Note: the PDK is modified. The flow below ran on ASAP7 with modified .lib files, in which the cells' delays, pin capacitances and power were randomly rescaled. The results are therefore not those of the original ASAP7. The other PDK files (.lef, .gds, wire RC) are unchanged.

`config.mk`:
```
export PLATFORM = asap7
export DESIGN_NAME = morse_line_scheduler
export DESIGN_NICKNAME = d
export VERILOG_FILES = /design/src/rtl/morse_pkg.sv /design/src/rtl/line_fifo.sv /design/src/rtl/morse_line_scheduler.sv
export SDC_FILE = /design/constraint.sdc
export NUM_CORES = 1
export LEC_CHECK = 0
export ABC_AREA = 1
export BC_NLDM_LIB_FILES = /design/modified/asap7sc7p5t_AO_RVT_FF_nldm_211120.lib /design/modified/asap7sc7p5t_INVBUF_RVT_FF_nldm_220122.lib /design/modified/asap7sc7p5t_OA_RVT_FF_nldm_211120.lib /design/modified/asap7sc7p5t_SIMPLE_RVT_FF_nldm_211120.lib /design/modified/asap7sc7p5t_SEQ_RVT_FF_nldm_220123.lib
export BUFFER_PORTS_ARGS = -buffer_cell BUFx2_ASAP7_75t_R
export CELL_PAD_IN_SITES_DETAIL_PLACEMENT = 1
export CELL_PAD_IN_SITES_GLOBAL_PLACEMENT = 1
export CORE_UTILIZATION = 53
export CORNER = BC
export CTS_BUF_LIST = BUFx2_ASAP7_75t_R
export CTS_CLUSTER_DIAMETER = 30
export CTS_CLUSTER_SIZE = 8
export DETAILED_ROUTE_END_ITERATION = 8
export HOLD_SLACK_MARGIN = 8.0
export PLACE_DENSITY = 0.87
export SLEW_MARGIN = 20
export SYNTH_ARGS = -nofsm -noshare
export SYNTH_HDL_FRONTEND = slang
export SYNTH_SLANG_ARGS = --single-unit
```
`constraint.sdc`:
```
# times in ps, capacitances in fF
create_clock -name clk -period 856 [get_ports clk]
set_input_delay 42.8 -clock clk [delete_from_list [all_inputs] [get_ports clk]]
set_output_delay 42.8 -clock clk [all_outputs]
set_load 0.5 [all_outputs]
```
`src/rtl/morse_pkg.sv`:
```
// Shared scancode constants and scheduler state encoding for the Morse keyboard path.
package morse_pkg;

    localparam logic [7:0] KEY_ENTER    = 8'h5A;
    localparam logic [7:0] KEY_BKSP     = 8'h66;
    localparam logic [7:0] KEY_ESC      = 8'h76;
    localparam logic [7:0] KEY_SPACE    = 8'h29;
    localparam logic [7:0] PREFIX_BREAK = 8'hF0;
    localparam logic [7:0] PREFIX_EXT   = 8'hE0;

    typedef enum logic [1:0] {
        COLLECT      = 2'd0,
        PLAY_PRESENT = 2'd1,
        PLAY_BUBBLE  = 2'd2
    } state_e;

endpackage

```
`src/rtl/line_fifo.sv`:
```
// Line buffer: circular FIFO with an extra "unpush" that retracts the newest entry.
module line_fifo
    import morse_pkg::*;
#(
    parameter int DEPTH = 16,
    localparam int AW   = $clog2(DEPTH),
    localparam int CW   = $clog2(DEPTH + 1)
) (
    input  logic          clk,
    input  logic          rst,
    input  logic          push_i,
    input  logic [7:0]    data_i,
    input  logic          unpush_i,
    input  logic          pop_i,
    input  logic          flush_i,
    output logic [7:0]    head_o,
    output logic [CW-1:0] fill_level_o
);

    logic [7:0]    mem_q [DEPTH];
    logic [AW-1:0] wr_q, rd_q;
    logic [CW-1:0] cnt_q;
    logic          full, empty;

    assign full  = (cnt_q == CW'(DEPTH));
    assign empty = (cnt_q == '0);

    // Flush wins; push/unpush/pop are mutually exclusive at the caller but ordered here anyway.
    always_ff @(posedge clk) begin
        if (!rst) begin
            wr_q  <= '0;
            rd_q  <= '0;
            cnt_q <= '0;
            for (int i = 0; i < DEPTH; i++) mem_q[i] <= 8'h00;
        end else if (flush_i) begin
            wr_q  <= '0;
            rd_q  <= '0;
            cnt_q <= '0;
        end else if (push_i && !full) begin
            mem_q[wr_q] <= data_i;
            wr_q        <= wr_q + 1'b1;
            cnt_q       <= cnt_q + 1'b1;
        end else if (unpush_i && !empty) begin
            wr_q  <= wr_q - 1'b1;
            cnt_q <= cnt_q - 1'b1;
        end else if (pop_i && !empty) begin
            rd_q  <= rd_q + 1'b1;
            cnt_q <= cnt_q - 1'b1;
        end
    end

    assign head_o       = mem_q[rd_q];
    assign fill_level_o = cnt_q;

endmodule

```
`src/rtl/morse_line_scheduler.sv`:
```
// Buffers PS/2 make-codes into an editable line and replays it to the Morse encoder on Enter.
module morse_line_scheduler
    import morse_pkg::*;
#(
    parameter int DEPTH = 16
) (
    input  logic                       clk,
    input  logic                       rst,
    input  logic [7:0]                 ps2_received_data,
    input  logic                       ps2_received_data_strb,
    output logic [7:0]                 char_data,
    output logic                       char_valid,
    input  logic                       char_ready,
    output logic                       busy,
    output logic [$clog2(DEPTH+1)-1:0] fill_level,
    output logic                       overflow
);

    localparam int CW = $clog2(DEPTH + 1);

    state_e        state_q, state_d;
    logic          brk_q, brk_d, ext_q, ext_d;
    logic          ovf_q, ovf_d;
    logic          make;
    logic          push, unpush, pop, flush;
    logic [7:0]    head;
    logic [CW-1:0] fill;

    always_ff @(posedge clk) begin
        if (!rst) begin
            state_q <= COLLECT;
            brk_q   <= 1'b0;
            ext_q   <= 1'b0;
            ovf_q   <= 1'b0;
        end else begin
            state_q <= state_d;
            brk_q   <= brk_d;
            ext_q   <= ext_d;
            ovf_q   <= ovf_d;
        end
    end

    // A pending break swallows the next byte whatever it is; an extended prefix swallows the next non-F0.
    always_comb begin
        brk_d = brk_q;
        ext_d = ext_q;
        make  = 1'b0;
        if (ps2_received_data_strb) begin
            if (brk_q) begin
                brk_d = 1'b0;
                ext_d = 1'b0;
            end else if (ps2_received_data == PREFIX_BREAK) begin
                brk_d = 1'b1;
            end else if (ext_q) begin
                ext_d = 1'b0;
            end else if (ps2_received_data == PREFIX_EXT) begin
                ext_d = 1'b1;
            end else begin
                make = 1'b1;
            end
        end
    end

    always_comb begin
        state_d = state_q;
        push    = 1'b0;
        unpush  = 1'b0;
        pop     = 1'b0;
        flush   = 1'b0;
        ovf_d   = 1'b0;
        case (state_q)
            COLLECT: begin
                if (make) begin
                    case (ps2_received_data)
                        KEY_ENTER: if (fill != '0) state_d = PLAY_PRESENT;
                        KEY_BKSP:  unpush = (fill != '0);
                        KEY_ESC:   flush = 1'b1;
                        default: begin
                            if (fill == CW'(DEPTH)) ovf_d = 1'b1;
                            else                    push  = 1'b1;
                        end
                    endcase
                end
            end
            PLAY_PRESENT, PLAY_BUBBLE: begin
                // Esc aborts even if a handshake completes in the same cycle.
                if (make && ps2_received_data == KEY_ESC) begin
                    flush   = 1'b1;
                    state_d = COLLECT;
                end else begin
                    if (make && ps2_received_data != KEY_ENTER && ps2_received_data != KEY_BKSP)
                        ovf_d = 1'b1;
                    if (state_q == PLAY_BUBBLE) begin
                        state_d = PLAY_PRESENT;
                    end else if (char_ready) begin
                        if (fill == CW'(1)) begin
                            flush   = 1'b1;
                            state_d = COLLECT;
                        end else begin
                            pop     = 1'b1;
                            state_d = PLAY_BUBBLE;
                        end
                    end
                end
            end
            default: state_d = COLLECT;
        endcase
    end

    line_fifo #(.DEPTH(DEPTH)) u_fifo (
        .clk          (clk),
        .rst          (rst),
        .push_i       (push),
        .data_i       (ps2_received_data),
        .unpush_i     (unpush),
        .pop_i        (pop),
        .flush_i      (flush),
        .head_o       (head),
        .fill_level_o (fill)
    );

    assign char_valid = (state_q == PLAY_PRESENT);
    assign char_data  = char_valid ? head : 8'h00;
    assign busy       = (state_q != COLLECT);
    assign fill_level = fill;
    assign overflow   = ovf_q;

endmodule

```
`asap7_excerpts/config.mk`:
```
# Excerpt of asap7/config.mk
# A value set with ?= is a default, which the design's own settings replace.
export DONT_USE_CELLS          = *x1p*_ASAP7* *xp*_ASAP7*
export DONT_USE_CELLS          += SDF* ICG*
export MIN_ROUTING_LAYER       ?= M2
export MIN_CLK_ROUTING_LAYER   ?= M4
export MAX_ROUTING_LAYER       ?= M7
```
`asap7_excerpts/tech.lef`:
```
# Excerpt of asap7/lef/asap7_tech_1x_201209.lef
LAYER M1
  TYPE ROUTING ;
  DIRECTION VERTICAL ;
  PITCH 0.036 ;
  WIDTH 0.018 ;
END M1
LAYER M2
  TYPE ROUTING ;
  DIRECTION HORIZONTAL ;
  WIDTH 0.018 ;
  PITCH 0.045 0.036 ;
END M2
LAYER M3
  TYPE ROUTING ;
  DIRECTION VERTICAL ;
  PITCH 0.036 ;
  WIDTH 0.018 ;
END M3
LAYER M4
  TYPE ROUTING ;
  DIRECTION HORIZONTAL ;
  PITCH 0.048 ;
  WIDTH 0.024 ;
END M4
LAYER M5
  TYPE ROUTING ;
  DIRECTION VERTICAL ;
  PITCH 0.048 ;
  WIDTH 0.024 ;
END M5
LAYER M6
  TYPE ROUTING ;
  DIRECTION HORIZONTAL ;
  PITCH 0.064 ;
  WIDTH 0.032 ;
END M6
LAYER M7
  TYPE ROUTING ;
  DIRECTION VERTICAL ;
  PITCH 0.064 ;
  WIDTH 0.032 ;
  TYPE ROUTING ;
  DIRECTION VERTICAL ;
END M7
# Excerpt of asap7/lef/asap7sc7p5t_28_R_1x_220121a.lef
SITE asap7sc7p5t
  CLASS CORE ;
  SIZE 0.054 BY 0.270 ;
END asap7sc7p5t
```
`asap7_excerpts/setRC.tcl`:
```
# Excerpt of asap7/setRC.tcl
# Resistance in kohm and capacitance in fF, per um of wire. Final timing uses extracted values instead.
set_layer_rc -layer M2 -resistance 4.62311E-02 -capacitance 1.84542E-01
set_layer_rc -layer M3 -resistance 3.63251E-02 -capacitance 1.53955E-01
set_layer_rc -layer M4 -resistance 2.03083E-02 -capacitance 1.89434E-01
set_layer_rc -layer M5 -resistance 1.93005E-02 -capacitance 1.71593E-01
set_layer_rc -layer M6 -resistance 1.18619E-02 -capacitance 1.76146E-01
set_layer_rc -layer M7 -resistance 1.25311E-02 -capacitance 1.47030E-01
set_wire_rc -signal -resistance 3.23151E-02 -capacitance 1.73323E-01
set_wire_rc -clock -resistance 5.13971E-02 -capacitance 1.44549E-01
```
`asap7_excerpts/modified/cells.lib`:
```
/* modified .lib: these are not the original PDK's values */
/* An excerpt, not the whole library; the values are the modified ones that the flow read. Cells:
   for some kinds of gate, the type with the most total area after synthesis of run 1. It also
   covers part of the worst setup path after layout of run 1. Delay tables are given for some arcs
   of that path, cut to the rows and columns near its slews and loads. Further tables are examples,
   with their first few index points only. All files have the units and conditions of the first.
   Other cells, attributes and tables are omitted. */
/* /design/modified/asap7sc7p5t_AO_RVT_FF_nldm_211120.lib (modified) */
library (asap7sc7p5t_AO_RVT_FF_nldm_211120) {
  delay_model : table_lookup;
  capacitive_load_unit (1,ff);
  leakage_power_unit : "1pW";
  time_unit : "1ps";
  voltage_unit : "1V";
  nom_voltage : 0.77;
  lu_table_template (delay_template_7x7_x1) {
    variable_1 : input_net_transition;
    variable_2 : total_output_net_capacitance;
  }
  power_lut_template (power_template_7x7_x1) {
    variable_1 : input_transition_time;
    variable_2 : total_output_net_capacitance;
  }
  cell (AO21x1_ASAP7_75t_R) {
    area : 0.08748;
    leakage_power () {
      value : 36.9068;
    }
    pin (Y) {
      direction : output;
      function : "(A1 * A2) + (B)";
      internal_power () {
        related_pin : "B";
        when : "(!A1 * !A2)";
        rise_power (power_template_7x7_x1) {
          index_1 ("5, 10");
          index_2 ("0.72, 1.44, 2.88");
          values ( \
            "0.140756, 0.147378, 0.153121", \
            "0.133998, 0.139447, 0.14539" \
          );
        }
      }
    }
    pin (A1) {
      direction : input;
      capacitance : 0.465006;
    }
    pin (A2) {
      direction : input;
      capacitance : 0.47563;
    }
    pin (B) {
      direction : input;
      capacitance : 0.475847;
    }
  }
  cell (AOI21x1_ASAP7_75t_R) {
    area : 0.11664;
    pin (Y) {
      direction : output;
      function : "(!A1 * !B) + (!A2 * !B)";
      timing () {
        related_pin : "A2";
        timing_sense : negative_unate;
        timing_type : combinational;
        cell_rise (delay_template_7x7_x1) {
          index_1 ("20, 40");
          index_2 ("0.36, 0.72");
          values ( \
            "19.1657, 21.5924", \
            "23.9769, 26.9013" \
          );
        }
      }
    }
    pin (A1) {
      direction : input;
      capacitance : 0.929842;
    }
    pin (A2) {
      direction : input;
      capacitance : 0.817327;
    }
    pin (B) {
      direction : input;
      capacitance : 0.931215;
    }
  }
}
/* /design/modified/asap7sc7p5t_INVBUF_RVT_FF_nldm_220122.lib (modified) */
library (asap7sc7p5t_INVBUF_RVT_FF_nldm_211120) {
  lu_table_template (delay_template_7x7_x1) {
    variable_1 : input_net_transition;
    variable_2 : total_output_net_capacitance;
  }
  cell (BUFx2_ASAP7_75t_R) {
    area : 0.0729;
    leakage_power () {
      value : 41.7497;
    }
    pin (Y) {
      direction : output;
      function : "A";
    }
    pin (A) {
      direction : input;
      capacitance : 0.438552;
    }
  }
  cell (BUFx3_ASAP7_75t_R) {
    area : 0.08748;
    pin (Y) {
      direction : output;
      function : "A";
      timing () {
        related_pin : "A";
        timing_sense : positive_unate;
        timing_type : combinational;
        cell_rise (delay_template_7x7_x1) {
          index_1 ("20, 40");
          index_2 ("23.04, 46.08, 92.16");
          values ( \
            "56.4351, 88.4712, 152.373", \
            "62.2642, 94.3174, 158.204" \
          );
        }
      }
    }
    pin (A) {
      direction : input;
      capacitance : 0.52707;
    }
  }
  cell (INVx1_ASAP7_75t_R) {
    area : 0.04374;
    leakage_power () {
      value : 29.6807;
    }
    pin (Y) {
      direction : output;
      function : "!A";
    }
    pin (A) {
      direction : input;
      capacitance : 0.711065;
    }
  }
  cell (INVx2_ASAP7_75t_R) {
    area : 0.05832;
    pin (Y) {
      direction : output;
      function : "!A";
      timing () {
        related_pin : "A";
        timing_sense : negative_unate;
        timing_type : combinational;
        cell_fall (delay_template_7x7_x1) {
          index_1 ("80, 160");
          index_2 ("23.04, 46.08");
          values ( \
            "95.1014, 144.441", \
            "124.274, 188.071" \
          );
        }
      }
    }
    pin (A) {
      direction : input;
      capacitance : 1.37327;
    }
  }
}
/* /design/modified/asap7sc7p5t_OA_RVT_FF_nldm_211120.lib (modified) */
library (asap7sc7p5t_OA_RVT_FF_nldm_211120) {
  lu_table_template (delay_template_7x7_x1) {
    variable_1 : input_net_transition;
    variable_2 : total_output_net_capacitance;
  }
  cell (OAI21x1_ASAP7_75t_R) {
    area : 0.11664;
    leakage_power () {
      value : 76.9227;
    }
    pin (Y) {
      direction : output;
      function : "(!A1 * !A2) + (!B)";
      timing () {
        related_pin : "A1";
        timing_sense : negative_unate;
        timing_type : combinational;
        cell_rise (delay_template_7x7_x1) {
          index_1 ("5, 10, 20");
          index_2 ("0.72, 1.44, 2.88");
          values ( \
            "13.1897, 16.5043, 22.9173", \
            "15.7941, 19.0566, 25.4893", \
            "20.1405, 24.1759, 31.0665" \
          );
        }
      }
    }
    pin (A1) {
      direction : input;
      capacitance : 1.30117;
    }
    pin (A2) {
      direction : input;
      capacitance : 1.13287;
    }
    pin (B) {
      direction : input;
      capacitance : 1.44783;
    }
  }
}
/* /design/modified/asap7sc7p5t_SIMPLE_RVT_FF_nldm_211120.lib (modified) */
library (asap7sc7p5t_SIMPLE_RVT_FF_nldm_250407) {
  lu_table_template (delay_template_7x7) {
    variable_1 : input_net_transition;
    variable_2 : total_output_net_capacitance;
  }
  power_lut_template (power_template_7x7) {
    variable_1 : input_transition_time;
    variable_2 : total_output_net_capacitance;
  }
  cell (AND3x1_ASAP7_75t_R) {
    area : 0.08748;
    cell_leakage_power : 48.3617;
    leakage_power () {
      value : 48.3617;
    }
    pin (Y) {
      direction : output;
      function : "(A * B * C)";
      timing () {
        related_pin : "A";
        timing_sense : positive_unate;
        timing_type : combinational;
        cell_fall (delay_template_7x7) {
          index_1 ("10, 20, 40, 80");
          index_2 ("0.72, 1.44");
          values ( \
            "14.8346, 17.2296", \
            "17.8459, 20.3281", \
            "21.9223, 24.5025", \
            "27.3307, 30.1023" \
          );
        }
      }
    }
    pin (A) {
      direction : input;
      capacitance : 0.581457;
    }
    pin (B) {
      direction : input;
      capacitance : 0.545078;
    }
    pin (C) {
      direction : input;
      capacitance : 0.574421;
    }
  }
  cell (FAx1_ASAP7_75t_R) {
    area : 0.20412;
    cell_leakage_power : 107.618;
    leakage_power () {
      value : 107.618;
    }
    pin (CON) {
      direction : output;
      function : "(!A * !B) + (!A * !CI) + (!B * !CI)";
      timing () {
        related_pin : "A";
        timing_sense : negative_unate;
        timing_type : combinational;
        cell_rise (delay_template_7x7) {
          index_1 ("5, 10, 20");
          index_2 ("0.72, 1.44");
          values ( \
            "16.4339, 20.8564", \
            "18.0185, 22.4558", \
            "20.917, 25.3541" \
          );
        }
      }
    }
    pin (SN) {
      direction : output;
      function : "(A * B * !CI) + (A * !B * CI) + (!A * B * CI) + (!A * !B * !CI)";
    }
    pin (A) {
      direction : input;
      capacitance : 2.28847;
    }
    pin (B) {
      direction : input;
      capacitance : 2.51102;
    }
    pin (CI) {
      direction : input;
      capacitance : 1.84944;
    }
  }
  cell (NAND3x1_ASAP7_75t_R) {
    area : 0.16038;
    cell_leakage_power : 56.7648;
    leakage_power () {
      value : 56.7648;
    }
    pin (Y) {
      direction : output;
      function : "(!A) + (!B) + (!C)";
      timing () {
        related_pin : "A";
        timing_sense : negative_unate;
        timing_type : combinational;
        cell_rise (delay_template_7x7) {
          index_1 ("5, 10, 20");
          index_2 ("0.72, 1.44");
          values ( \
            "9.98145, 13.0014", \
            "12.2206, 15.168", \
            "15.6687, 19.4137" \
          );
        }
      }
      internal_power () {
        related_pin : "C";
        rise_power (power_template_7x7) {
          index_1 ("5, 10");
          index_2 ("0.72, 1.44");
          values ( \
            "0.996677, 0.998596", \
            "0.980843, 0.982631" \
          );
        }
      }
    }
    pin (A) {
      direction : input;
      capacitance : 1.07972;
    }
    pin (B) {
      direction : input;
      capacitance : 1.05029;
    }
    pin (C) {
      direction : input;
      capacitance : 1.01339;
    }
  }
  cell (NOR2x1_ASAP7_75t_R) {
    area : 0.08748;
    cell_leakage_power : 32.111;
    leakage_power () {
      value : 32.111;
    }
    pin (Y) {
      direction : output;
      function : "(!A * !B)";
      timing () {
        related_pin : "A";
        timing_sense : negative_unate;
        timing_type : combinational;
        cell_rise (delay_template_7x7) {
          index_1 ("5, 10, 20");
          index_2 ("0.72, 1.44");
          values ( \
            "13.1797, 16.8492", \
            "15.5471, 19.3336", \
            "18.597, 23.1116" \
          );
        }
      }
    }
    pin (A) {
      direction : input;
      capacitance : 0.904235;
    }
    pin (B) {
      direction : input;
      capacitance : 0.916478;
    }
  }
  cell (OR3x1_ASAP7_75t_R) {
    area : 0.08748;
    cell_leakage_power : 46.5963;
    leakage_power () {
      value : 46.5963;
    }
    pin (Y) {
      direction : output;
      function : "(A) + (B) + (C)";
      timing () {
        related_pin : "B";
        timing_sense : positive_unate;
        timing_type : combinational;
        cell_fall (delay_template_7x7) {
          index_1 ("10, 20");
          index_2 ("0.72, 1.44, 2.88");
          values ( \
            "27.5737, 31.0523, 36.8366", \
            "30.5657, 34.0415, 39.8381" \
          );
        }
      }
    }
    pin (A) {
      direction : input;
      capacitance : 0.607936;
    }
    pin (B) {
      direction : input;
      capacitance : 0.570264;
    }
    pin (C) {
      direction : input;
      capacitance : 0.601029;
    }
  }
  cell (XOR2x2_ASAP7_75t_R) {
    area : 0.16038;
    cell_leakage_power : 105.672;
    leakage_power () {
      value : 105.672;
    }
    pin (Y) {
      direction : output;
      function : "(A * !B) + (!A * B)";
      timing () {
        related_pin : "A";
        timing_sense : non_unate;
        timing_type : combinational;
        cell_rise (delay_template_7x7) {
          index_1 ("5, 10");
          index_2 ("1.44, 2.88");
          values ( \
            "29.808, 33.1441", \
            "31.7015, 35.0429" \
          );
        }
      }
    }
    pin (A) {
      direction : input;
      capacitance : 0.756828;
    }
    pin (B) {
      direction : input;
      capacitance : 0.822122;
    }
  }
}
/* /design/modified/asap7sc7p5t_SEQ_RVT_FF_nldm_220123.lib (modified) */
library (asap7sc7p5t_SEQ_RVT_FF_nldm_220123) {
  lu_table_template (delay_template_7x7) {
    variable_1 : input_net_transition;
    variable_2 : total_output_net_capacitance;
  }
  power_lut_template (passive_power_template_7x1) {
    variable_1 : input_transition_time;
  }
  cell (DFFHQNx1_ASAP7_75t_R) {
    area : 0.2916;
    leakage_power () {
      value : 102.475;
    }
    pin (QN) {
      direction : output;
      function : "IQN";
      timing () {
        related_pin : "CLK";
        timing_sense : non_unate;
        timing_type : rising_edge;
        cell_rise (delay_template_7x7) {
          index_1 ("20, 40, 80");
          index_2 ("0.72, 1.44, 2.88");
          values ( \
            "72.7521, 79.152, 89.6077", \
            "79.8672, 86.2788, 96.7309", \
            "89.1291, 95.5404, 105.995" \
          );
        }
      }
    }
    pin (CLK) {
      direction : input;
      capacitance : 0.412388;
      internal_power () {
        when : "(!D * !QN)";
        fall_power (passive_power_template_7x1) {
          index_1 ("5, 10, 20");
          values ( \
            "0.810231, 0.803691, 0.79787" \
          );
        }
      }
    }
    pin (D) {
      direction : input;
      capacitance : 0.490866;
    }
    ff (IQN,IQNN) {
      clocked_on : "CLK";
      next_state : "!D";
    }
  }
}
```
Results with the modified .lib:
# The excerpt's cells in the synthesized netlist of run 1

Instances and area:

| cell type        | number | area (um^2) |
|---|---|---|
| DFFHQNx1         | 150    | 43.740 |
| NAND3x1          | 225    | 36.086 |
| AO21x1           | 101    | 8.835 |
| INVx1            | 159    | 6.955 |
| BUFx2            | 59     | 4.301 |
| AND3x1           | 48     | 4.199 |
| OAI21x1          | 24     | 2.799 |
| AOI21x1          | 20     | 2.333 |
| OR3x1            | 17     | 1.487 |
| NOR2x1           | 12     | 1.050 |
| BUFx3            | 8      | 0.700 |
| XOR2x2           | 3      | 0.481 |
| INVx2            | 4      | 0.233 |
| FAx1             | 1      | 0.204 |
| other types (21) | 295    | 29.350 |
| all cells        | 1126   | 142.753 |

# Slew, load and delay along the final worst setup path of run 1

Loads are pin plus wire capacitance. Wire resistance can move a delay away from a plain table lookup.

Kind: reg2out
Launch clock arrival: 93.1 ps

Arcs:

| cell type | arc     | edge in and out | wire delay to the input (ps) | slew at the input (ps) | load (fF) | cell delay (ps) |
|---|---|---|---|---|---|---|
| DFFHQNx1  | CLK->QN | rise->rise      | 0.0                          | 45.3                   | 0.59      | 79.9 |
| BUFx3     | A->Y    | rise->rise      | 0.0                          | 22.1                   | 27.85     | 54.5 |
| INVx2     | A->Y    | rise->fall      | 10.8                         | 107.1                  | 25.94     | 109.2 |
| AO21x1    | B->Y    | fall->fall      | 7.8                          | 159.9                  | 0.60      | 68.0 |
| AO21x1    | B->Y    | fall->fall      | 0.1                          | 20.0                   | 1.20      | 40.0 |
| AND3x1    | A->Y    | fall->fall      | 0.2                          | 25.9                   | 0.65      | 18.8 |
| OR3x1     | B->Y    | fall->fall      | 0.1                          | 11.5                   | 2.14      | 34.1 |
| AOI21x1   | A2->Y   | fall->rise      | 0.6                          | 24.1                   | 0.61      | 21.9 |
| BUFx2     | A->Y    | rise->rise      | 0.1                          | 50.7                   | 0.73      | 32.8 |

Arrival: 571.9 ps
Required time: 813.2 ps
Setup slack: 241.3 ps

Results with the modified .lib:
==> qor.csv, run 1 <==
stage;metric;value;unit
critical_path;CP Class;reg -> out;
power;Cell Int Power;388.5;µW
global_route;largest net degree at the start of global routing;104;
clock_tree;htree depth;4;
logic_synthesis;Synth cell types;35;
timing;hold_ws;15.48;ps
critical_path;worst setup path endpoint;char_data[3];
clock_tree;cts repair resizes;0;
power;Total Power;555.0;µW
power;Comb pwr share;16.8;%
global_route;vias in the first global route;8604;
detailed_routing;WL M4;216;µm
floorplan;IO Count;28;
global_route;gr ovfl total;0;
detailed_routing;WL M2;1157;µm
global_route;first-pass GRT wire length;4516;µm
logic_synthesis;Mapped Cells;1126;
critical_path;worst reg2reg path startpoint;u_fifo.fill_level_o[0];
final_layout;commonest non-fill, non-tap cell in the layout;NAND3x1;
logic_synthesis;Mapped Area;142.8;µm²
critical_path;Reg-to-Reg End;u_fifo.mem_q[11][2];
timing;Rel. slew slack;36.61;%
clock_tree;clk sinks;150;
clock_tree;clock buffer depth;2;
detailed_routing;ANT nets after route;0;
detailed_routing;Vias;9132;
timing;final clock skew;9.762;ps
detailed_routing;Pre-antenna DRT Iters;6;
timing;Peak Freq;1.627;GHz
clock_tree;# Post-CTS Setup Buffers;0;
timing;Hold Fails Final Rpt;0;
logic_synthesis;Yosys top cell area share;30.64;%
placed_design;Port Buffer Count;27;
critical_path;critical path launch point type;register;
power;P_sw;166.5;µW
detailed_routing;drt wl/cell;2.354;µm
logic_synthesis;syn_nets;1139;
clock_tree;TritonCTS Buffers;17;
clock_tree;Clock Latency Late Sink;96;ps
timing;period utilization;71.82;%
logic_synthesis;synth top area cells;DFFHQNx1 31%, NAND3x1 25%, NAND2x1 12%;
placed_design;Final GP Congestion;0.5533;
timing;setup TNS;0;ps
timing;Setup Viol. Count Final;0;
hold_path;hold path cells;3;
floorplan;Core Box Area;265.1;µm²
critical_path;reg2reg path depth;8;
critical_path;Worst Path Max Fanout;33;
run;max-cap viol count;0;
final_layout;area delta synth->final;2.104;%
critical_path;crit path capture type;output port;
placed_design;placed cells;1193;
critical_path;Worst Path Arrival;572;ps
floorplan;row count;60;
timing;RSZ-0062 raised after global routing;no;
detailed_routing;M3 wire length;1507;µm
power;worst vdd ir;1540;µV
hold_path;Min-Delay Path Class;in -> reg;
power;Sw Ratio;29.99;%
clock_tree;CTS clk-pin slew, worst paths;53;ps
power;Flop pwr share;56.2;%
final_layout;share of cells above drive strength 1;13.58;%
final_layout;commonest non-fill, non-tap cells in the layout;225 x NAND3x1, 199 x NAND2x1, 157 x INVx1;
logic_synthesis;sequential share of the synthesized area;30.64;%
clock_tree;hold buffers post-CTS;9;
clock_tree;clock tree from TritonCTS;done;
timing;min Tclk post-route;614.7;ps
status;run status;completed;
logic_synthesis;area leader, netlist;DFFHQNx1;
power;P_leak;0.05680;µW
logic_synthesis;main flop type after synthesis;DFFHQNx1;
placed_design;Post-Place Setup Slack;304.0;ps
final_layout;layout net count;1119;
global_route;GR Util All Layers;10.43;%
timing;post-layout worst setup margin;241.3;ps
logic_synthesis;Avg Cell Area, Syn;0.1268;µm²
placed_design;DPL Wire Length;1887;µm
timing;Slew @ Worst Pin;202.8;ps
detailed_routing;Vias/cell;7.370;
critical_path;R2R setup slack;346;ps
clock_tree;root buf cell;BUFx2;
logic_synthesis;FFs w/ async S/R, synth;0;%
floorplan;Initial Util;53.86;%
detailed_routing;DRC errors left;0;
detailed_routing;WL final;2916;µm
floorplan;Die W;18.41;µm
logic_synthesis;yosys warns;1;
timing;Slew Limit Fails;0;
power;Pwr per Cell Area;3808;nW/µm²
logic_synthesis;Seq cells post-synth;150;
detailed_routing;DRT iter0 DRCs;192;
floorplan;Die Y;18.41;µm
power;clock share of power;27.0;%
final_layout;diode count;0;
critical_path;CP Data Required Time;813;ps
final_layout;post-route insts no fill;1239;
floorplan;die area;339.0;µm²
## worst max-delay path: stages (launching register included)
cell and delay, ps:
DFFHQNx1 80, BUFx3 55, INVx2 109, AO21x1 68, AO21x1 40, AND3x1 19
OR3x1 34, AOI21x1 22, BUFx2 33
## flip-flops by register name, summed over array words and instances (netlist names), named ones only
register and cells:
brk_q 1, ext_q 1, overflow 1, state_q 2
u_fifo.fill_level_o 5, u_fifo.mem_q 128, u_fifo.rd_q 4, u_fifo.wr_q 4
## worst min-delay path by stage
| stage | from | end | slack, ps |
|---|---|---|---|
| after floorplan | char_ready | state_q[1] | 43 |
| after global placement | char_ready | state_q[1] | 69 |
| after detailed placement | char_ready | state_q[1] | 69 |
| after CTS | ps2_received_data[7] | u_fifo.mem_q[9][7] | 10 |
| after global routing | ps2_received_data[2] | u_fifo.mem_q[9][2] | 8 |
| final | ps2_received_data[2] | u_fifo.mem_q[9][2] | 15 |
## metrics by stage
| stage | util (%) | cell area, µm² |
|---|---|---|
| 2_1_floorplan | - | 142.8 |
| 3_3_place_gp | 53.27 | 141.2 |
| 3_5_place_dp | 53.27 | 141.2 |
| 4_1_cts | 54.66 | 144.9 |
| 5_1_grt | 54.99 | 145.8 |
| 6_report | 54.99 | 145.8 |
## area by class of cell
type                       instances  area (µm²)
fill                            1850       119.3
multi-input combinational        726       84.05
sequential                       150       43.75
inverter                         165       7.407
timing repair buffer              46       4.010
tap                              120       3.499
clock inverter                    15       1.793
clock buffer                      17       1.239
## cell families (layout without fill, tap and decap cells)
kind of cell,Yosys count,after routing,share of synthesized area (%)
buffers and inverters,250,243,10.48
flip-flops,150,150,30.64
AO/OA/AOI/OAI,165,165,11.28
adder cells (fa/ha/maj),1,1,0.1430
XOR/XNOR,4,4,0.4494
AND/OR/NAND/NOR,556,556,47.01
## cells in the mapped netlist, types with 4 or more instances
cell type    n
AND2x2      23
AND3x1      48
AND4x1       6
AO21x1     101
AOI21x1     20
BUFx2       59
BUFx3        8
BUFx4        4
BUFx6f       9
DFFHQNx1   150
INVx1      159
INVx2        4
NAND2x1    199
NAND2x2      4
NAND3x1    225
NAND3x2      6
NOR2x1      12
OA21x2      18
OAI21x1     24
OR3x1       17
OR5x1        4
## per-layer routing
layer | vias to the layer above | share of wire (%) | track usage, %
M1 | 3585 | - | -
M2 | 5122 | 40 | 24.95
M3 | 398 | 52 | 21.88
M4 | 27 | 7.4 | 2.030
M5 | 0 | 1.2 | 1.743
M6 | 0 | 0 | 0
M7 | - | 0 | 0
## power groups by stage
stage          registers [µW]  clock network, µW  logic [µW]
2_1_floorplan             319                  0        90.9
3_3_place_gp              321                  0        89.8
3_5_place_dp              322                  0        90.5
4_1_cts                   312                152        91.6
5_1_grt                   313                160        96.8
6_report                  312                150        93.2
Power figures use the tool's default switching activity.
==> inputs of run 2 (changes only) <==
CORE_UTILIZATION = 52   (was 53)
PLACE_DENSITY = 0.85   (was 0.87)
clock period = 620 ps   (was 856 ps; I/O delays follow)
Results with the modified .lib:
==> run 2 against run 1 <==
  * Critical path depth shrank 1
  * Non-clock buffer count grew 22
  * Via count grew 2.9%
  * Sequential share of layout area shrank 0.22 points
  * Sequential power grew 38%
  * Largest power group unchanged
==> qor.csv, run 2 (synthesis gave the netlist of run 1 again) <==
stage;metric;value;unit;change
status;run status;completed;;unchanged
final_layout;post-route insts no fill;1263;;was 1,239
run;max-cap viol count;0;;unchanged
clock_tree;htree depth;4;;unchanged
detailed_routing;DRC errors left;0;;unchanged
timing;Slew Limit Fails;0;;unchanged
hold_path;WHS Endpoint;u_fifo.mem_q[10][0];;was u_fifo.mem_q[9][2]
clock_tree;clk sinks;150;;unchanged
critical_path;R2R setup slack;112;ps;was 346 ps
timing;Rel. slew slack;31.86;%;was 36.61%
floorplan;row count;61;;was 60
clock_tree;Clock Latency Late Sink;92;ps;was 96 ps
final_layout;register area;43.75;µm²;unchanged
final_layout;commonest non-fill, non-tap cells in the layout;225 x NAND3x1, 199 x NAND2x1, 158 x INVx1;;was 225 x NAND3x1, 199 x NAND2x1, 157 x INVx1
critical_path;crit path capture type;output port;;unchanged
timing;RSZ-0062 raised after global routing;no;;unchanged
critical_path;reg2reg path depth;8;;unchanged
final_layout;footprint of the multi-input gates;84.05;µm²;unchanged
clock_tree;# Post-CTS Setup Buffers;0;;unchanged
detailed_routing;drt wl/cell;2.356;µm;was 2.354 µm
placed_design;placed cells;1205;;was 1,193
timing;min Tclk post-route;547.8;ps;
clock_tree;root buf cell;BUFx2;;unchanged
clock_tree;clock buffer depth;2;;unchanged
power;Pwr per Cell Area;5105;nW/µm²;was 3808 nW/µm²
final_layout;commonest non-fill, non-tap cell in the layout;NAND3x1;;unchanged
timing;Hold Fails Final Rpt;0;;unchanged
final_layout;Largest register FFs;128;;unchanged
final_layout;diode count;0;;unchanged
global_route;GR Util All Layers;10.57;%;was 10.43%
timing;Peak Freq;1.825;GHz;
placed_design;Final GP Congestion;0.5584;;was 0.5533
power;worst vdd ir;1800;µV;was 1540 µV
final_layout;area delta synth->final;2.870;%;was 2.104%
clock_tree;cts repair resizes;0;;unchanged
critical_path;Reg-to-Reg End;u_fifo.mem_q[11][3];;was u_fifo.mem_q[11][2]
final_layout;FILL cells;1897;;was 1,850
timing;period utilization;88.36;%;
detailed_routing;DRT iter0 DRCs;210;;was 192
critical_path;worst reg2reg path startpoint;u_fifo.fill_level_o[0];;unchanged
final_layout;Largest Register;u_fifo.mem_q;;unchanged
final_layout;cell area after layout;146.9;µm²;was 145.8 µm²
clock_tree;TritonCTS Buffers;17;;unchanged
critical_path;critical path launch point type;register;;unchanged
global_route;gr ovfl total;0;;unchanged
hold_path;Min-Delay Path Class;in -> reg;;unchanged
timing;Slew @ Worst Pin;218.0;ps;was 202.8 ps
placed_design;Post-Place Setup Slack;95.01;ps;was 304.0 ps
critical_path;CP Class;reg -> out;;unchanged
floorplan;Die Y;18.57;µm;was 18.41 µm
floorplan;Initial Util;52.45;%;was 53.86%
clock_tree;CTS clk-pin slew, worst paths;46;ps;was 53 ps
final_layout;Post-Route Utilization;53.96;%;was 54.99%
placed_design;DPL Wire Length;1953;µm;was 1887 µm
final_layout;layout net count;1141;;was 1,119
detailed_routing;Vias;9393;;was 9,132
hold_path;min-delay src;ps2_received_data[0];;was ps2_received_data[2]
floorplan;Core Box Area;272.2;µm²;was 265.1 µm²
detailed_routing;Pre-antenna DRT Iters;4;;was 6
timing;final clock skew;7.767;ps;was 9.762 ps
hold_path;hold path cells;5;;was 3
global_route;largest net degree at the start of global routing;106;;was 104
critical_path;CP Data Required Time;589;ps;was 813 ps
floorplan;die area;344.8;µm²;was 339.0 µm²
detailed_routing;WL final;2976;µm;was 2916 µm
timing;Setup Viol. Count Final;0;;unchanged
critical_path;Worst Path Arrival;517;ps;was 572 ps
clock_tree;hold buffers post-CTS;21;;was 9
timing;setup TNS;0;ps;unchanged
final_layout;share of cells above drive strength 1;15.16;%;was 13.58%
detailed_routing;ANT nets after route;0;;unchanged
floorplan;Die W;18.57;µm;was 18.41 µm
clock_tree;clock tree from TritonCTS;done;;unchanged
global_route;first-pass GRT wire length;4610;µm;was 4516 µm
timing;post-layout worst setup margin;72.18;ps;was 241.3 ps
placed_design;Cell Area, Placed;142.1;µm²;was 141.2 µm²
critical_path;Worst Path Max Fanout;64;;was 33
floorplan;IO Count;28;;unchanged
placed_design;Port Buffer Count;27;;unchanged
global_route;vias in the first global route;8900;;was 8,604
power;P_leak;0.05709;µW;was 0.05680 µW
detailed_routing;Vias/cell;7.437;;was 7.370
## run 2: area by class of cell
class,instances,share of cell area [%]
Clock buffer,18,0.8936
Clock inverter,14,0.6950
Inverter,165,5.034
Multi-Input combinational cell,726,57.24
Sequential cell,150,29.80
Tap cell,122,2.423
Timing Repair Buffer,68,3.922
## run 2: layer usage
metal  vias up  GRT usage, %  routed length, µm  share of wire (%)
M7           -             0                  0                  0
M6           0             0                  0                  0
M5           0         1.892                 39                1.3
M4          36         1.648                216                7.3
M3         397         22.51               1533                 52
M2        5331         25.14               1187                 40
M1        3629             -                  -                  -
## run 2: power by group
part	internal [µW]	total [µW]	switching, µW	leakage, µW
registers	421	429	7.83	0.0168
logic	49.9	133	83.3	0.0393
clock network	61.4	187	126	0.000999
total	532	750	217	0.0571
## run 2: worst max-delay path by stage
stage | to | cells past startpoint | slack, ps | start
after floorplan | u_fifo.wr_q[2] | 11 | 189 | u_fifo.fill_level_o[0]
after global placement | u_fifo.mem_q[10][4] | 12 | 102 | ps2_received_data[4]
after global routing | char_data[6] | 7 | 52 | register
after detailed placement | u_fifo.mem_q[11][3] | 12 | 95 | ps2_received_data[4]
after CTS | char_data[3] | 7 | 76 | register
final | char_data[5] | 7 | 72 | register
## run 2: per-stage QoR
stage	total power (µW)	hold slack, ps
5_1_grt	768.2	8.435
6_report	749.7	18.49
2_1_floorplan	565.5	30.95
4_1_cts	748.0	8.796
3_3_place_gp	569.2	57.34
3_5_place_dp	570.8	57.51
## run 2: worst max-delay path: stages (launching register included)
cell and delay, ps:
DFFHQNx2 99, BUFx3 86, AO21x1 70, AO21x1 41, AND3x1 21, OR3x1 32
AOI21x1 20, BUFx2 33
==> inputs of run 3 (changes only) <==
BUFFER_PORTS_ARGS = -buffer_cell BUFx4_ASAP7_75t_R   (was -buffer_cell BUFx2_ASAP7_75t_R)
Results with the modified .lib:
==> run 3 against run 2 <==
  * Setup slack lost 60 ps
  * Non-clock buffer count up 5
  * Die area did not move
  * Clock skew fell by 0.95 ps
  * Final cell count up 0.40%
  * Sequential cell count did not move
  * Critical endpoint is now char_data[3]
  * Largest cell class unchanged
  * Largest power group unchanged
  * Highest routed layer is now M6
==> qor.csv, run 3 (synthesis gave the netlist of run 1 again) <==
stage;metric;value;unit;change
status;run status;completed;;unchanged
timing;Peak Freq;1.644;GHz;was 1.825 GHz
timing;Hold Fails Final Rpt;0;;unchanged
critical_path;Worst Path Arrival;577;ps;was 517 ps
placed_design;Cell Area, Placed;142.6;µm²;was 142.1 µm²
run;max-cap viol count;0;;unchanged
hold_path;WHS Endpoint;ext_q;;was u_fifo.mem_q[10][0]
critical_path;reg2reg path depth;9;;was 8
timing;Slew Limit Fails;0;;unchanged
critical_path;critical path launch point type;register;;unchanged
floorplan;Die W;18.57;µm;unchanged
detailed_routing;WL M4;221;µm;was 216 µm
final_layout;layout net count;1146;;was 1,141
floorplan;die area;344.8;µm²;unchanged
critical_path;Cell Chain, Critical Path;BUFx3 > AO21x1 > AO21x1 > AND3x1 > OR3x1 > AOI21x1 > BUFx4;;was BUFx3 > AO21x1 > AO21x1 > AND3x1 > OR3x1 > AOI21x1 > BUFx2
power;P_leak;0.05787;µW;was 0.05709 µW
floorplan;row count;61;;unchanged
timing;Setup Viol. Count Final;0;;unchanged
final_layout;area delta synth->final;3.871;%;was 2.870%
detailed_routing;WL M2;1148;µm;was 1187 µm
timing;post-layout worst setup margin;11.85;ps;was 72.18 ps
timing;setup TNS;0;ps;unchanged
hold_path;Min-Delay Path Class;in -> reg;;unchanged
critical_path;worst reg2reg path startpoint;u_fifo.fill_level_o[0];;unchanged
clock_tree;htree depth;4;;unchanged
placed_design;Post-Place Setup Slack;115.8;ps;was 95.01 ps
timing;final clock skew;6.820;ps;was 7.767 ps
critical_path;CP Class;reg -> out;;unchanged
clock_tree;Clock Latency Late Sink;93;ps;was 92 ps
clock_tree;clock buffer depth;2;;unchanged
hold_path;hold path cells;5;;unchanged
placed_design;Final GP Congestion;0.5737;;was 0.5584
clock_tree;CTS clk-pin slew, worst paths;49;ps;was 46 ps
hold_path;min-delay src;ps2_received_data_strb;;was ps2_received_data[0]
final_layout;Largest Register;u_fifo.mem_q;;unchanged
clock_tree;TritonCTS Buffers;17;;unchanged
final_layout;commonest non-fill, non-tap cell in the layout;NAND3x1;;unchanged
detailed_routing;ANT nets after route;0;;unchanged
detailed_routing;DRC errors left;0;;unchanged
critical_path;Bufs and invs on worst path;2;;unchanged
timing;Rel. slew slack;18.52;%;was 31.86%
critical_path;R2R setup slack;125;ps;was 112 ps
critical_path;Crit path max-delay family;compound AO/OA/AOI/OAI gates;;unchanged
final_layout;FILL cells;1882;;was 1,897
final_layout;cell area after layout;148.3;µm²;was 146.9 µm²
timing;Slew @ Worst Pin;260.7;ps;was 218.0 ps
detailed_routing;WL final;2977;µm;was 2976 µm
global_route;gr ovfl total;0;;unchanged
timing;min Tclk post-route;608.2;ps;was 547.8 ps
final_layout;diode count;0;;unchanged
clock_tree;clk sinks;150;;unchanged
detailed_routing;Pre-antenna DRT Iters;8;;was 4
detailed_routing;Vias;9212;;was 9,393
floorplan;Initial Util;52.45;%;unchanged
global_route;GR Util All Layers;10.72;%;was 10.57%
final_layout;Largest register FFs;128;;unchanged
final_layout;commonest non-fill, non-tap cells in the layout;225 x NAND3x1, 199 x NAND2x1, 158 x INVx1;;unchanged
critical_path;slowest CP cell;DFFHQNx2;;unchanged
timing;RSZ-0062 raised after global routing;no;;unchanged
floorplan;Die Y;18.57;µm;unchanged
critical_path;CP peak stage delay;104;ps;was 99 ps
critical_path;CP Data Required Time;589;ps;about the same
critical_path;Worst Path Max Fanout;64;;unchanged
clock_tree;# Post-CTS Setup Buffers;0;;unchanged
power;worst vdd ir;1867;µV;was 1800 µV
detailed_routing;M3 wire length;1554;µm;was 1533 µm
floorplan;Core Box Area;272.2;µm²;unchanged
global_route;largest net degree at the start of global routing;90;;was 106
floorplan;IO Count;28;;unchanged
global_route;first-pass GRT wire length;4600;µm;was 4610 µm
critical_path;crit path capture type;output port;;unchanged
placed_design;DPL Wire Length;1892;µm;was 1953 µm
clock_tree;root buf cell;BUFx2;;unchanged
power;Pwr per Cell Area;5149;nW/µm²;was 5105 nW/µm²
placed_design;Port Buffer Count;27;;unchanged
power;Total Power;763.5;µW;was 749.7 µW
detailed_routing;drt wl/cell;2.348;µm;was 2.356 µm
global_route;vias in the first global route;8788;;was 8,900
detailed_routing;Vias/cell;7.265;;was 7.437
final_layout;share of cells above drive strength 1;15.53;%;was 15.16%
timing;period utilization;98.09;%;was 88.36%
critical_path;CP dominant cell by count;AO21x1;;unchanged
critical_path;Reg-to-Reg End;u_fifo.mem_q[10][0];;was u_fifo.mem_q[11][3]
clock_tree;clock tree from TritonCTS;done;;unchanged
detailed_routing;DRT iter0 DRCs;130;;was 210
[run 3: worst max-delay path by stage]
stage | startpoint | cells after the start | to
finish | register | 7 | char_data[3]
global route | register | 7 | char_data[3]
CTS | register | 7 | char_data[3]
detailed placement | ps2_received_data[4] | 12 | u_fifo.mem_q[10][0]
global placement | ps2_received_data[7] | 12 | u_fifo.mem_q[9][7]
floorplan | u_fifo.fill_level_o[0] | 11 | u_fifo.wr_q[2]
[run 3: cell type report]
type                            count  area [µm²]  share of cell area, %
Inverter                          165       7.392                  4.985
Clock buffer                       17       1.239                 0.8358
Clock inverter                     15       1.443                 0.9734
Timing Repair Buffer               73       6.838                  4.612
Sequential cell                   150       43.75                  29.51
Tap cell                          122       3.558                  2.399
Multi-Input combinational cell    726       84.05                  56.69
[run 3: metal layers]
layer / part of all wire [%] / track usage (%) / vias up
M6: 0.10 / 0 / 0
M1: - / - / 3640
M5: 1.6 / 1.679 / 2
M4: 7.4 / 2.000 / 49
M3: 52 / 23.19 / 397
M7: 0 / 0 / -
M2: 39 / 24.91 / 5124
[run 3: worst register-to-register path, stage delays in order, from the launching register on]
cell,delay [ps]
DFFHQNx1,106
AND2x2,40
AND2x2,24
AOI21x1,18
BUFx3,38
AND4x1,96
NAND3x2,56
INVx2,62
NAND2x1,18
NAND2x1,19
[run 3: per-stage QoR]
stage                     hold WS, ps  util (%)  instances
after global placement          62.84     52.41       1202
final                           25.42     54.48       1268
after CTS                       9.615     54.14       1262
after floorplan                 30.95         -       1126
after global routing            16.10     54.48       1268
after detailed placement        63.15     52.41       1202
[run 3: power breakdown]
group          switching [µW]  internal, µW  leakage, µW
sequential               7.72           422       0.0168
combinational            83.8          52.5       0.0399
clock                     134          63.6      0.00117
[run 3: repair_timing]
item,4_1_cts,5_1_grt
hold endpoints to repair,136,10
resized for setup,0,0
hold buffers,28,4
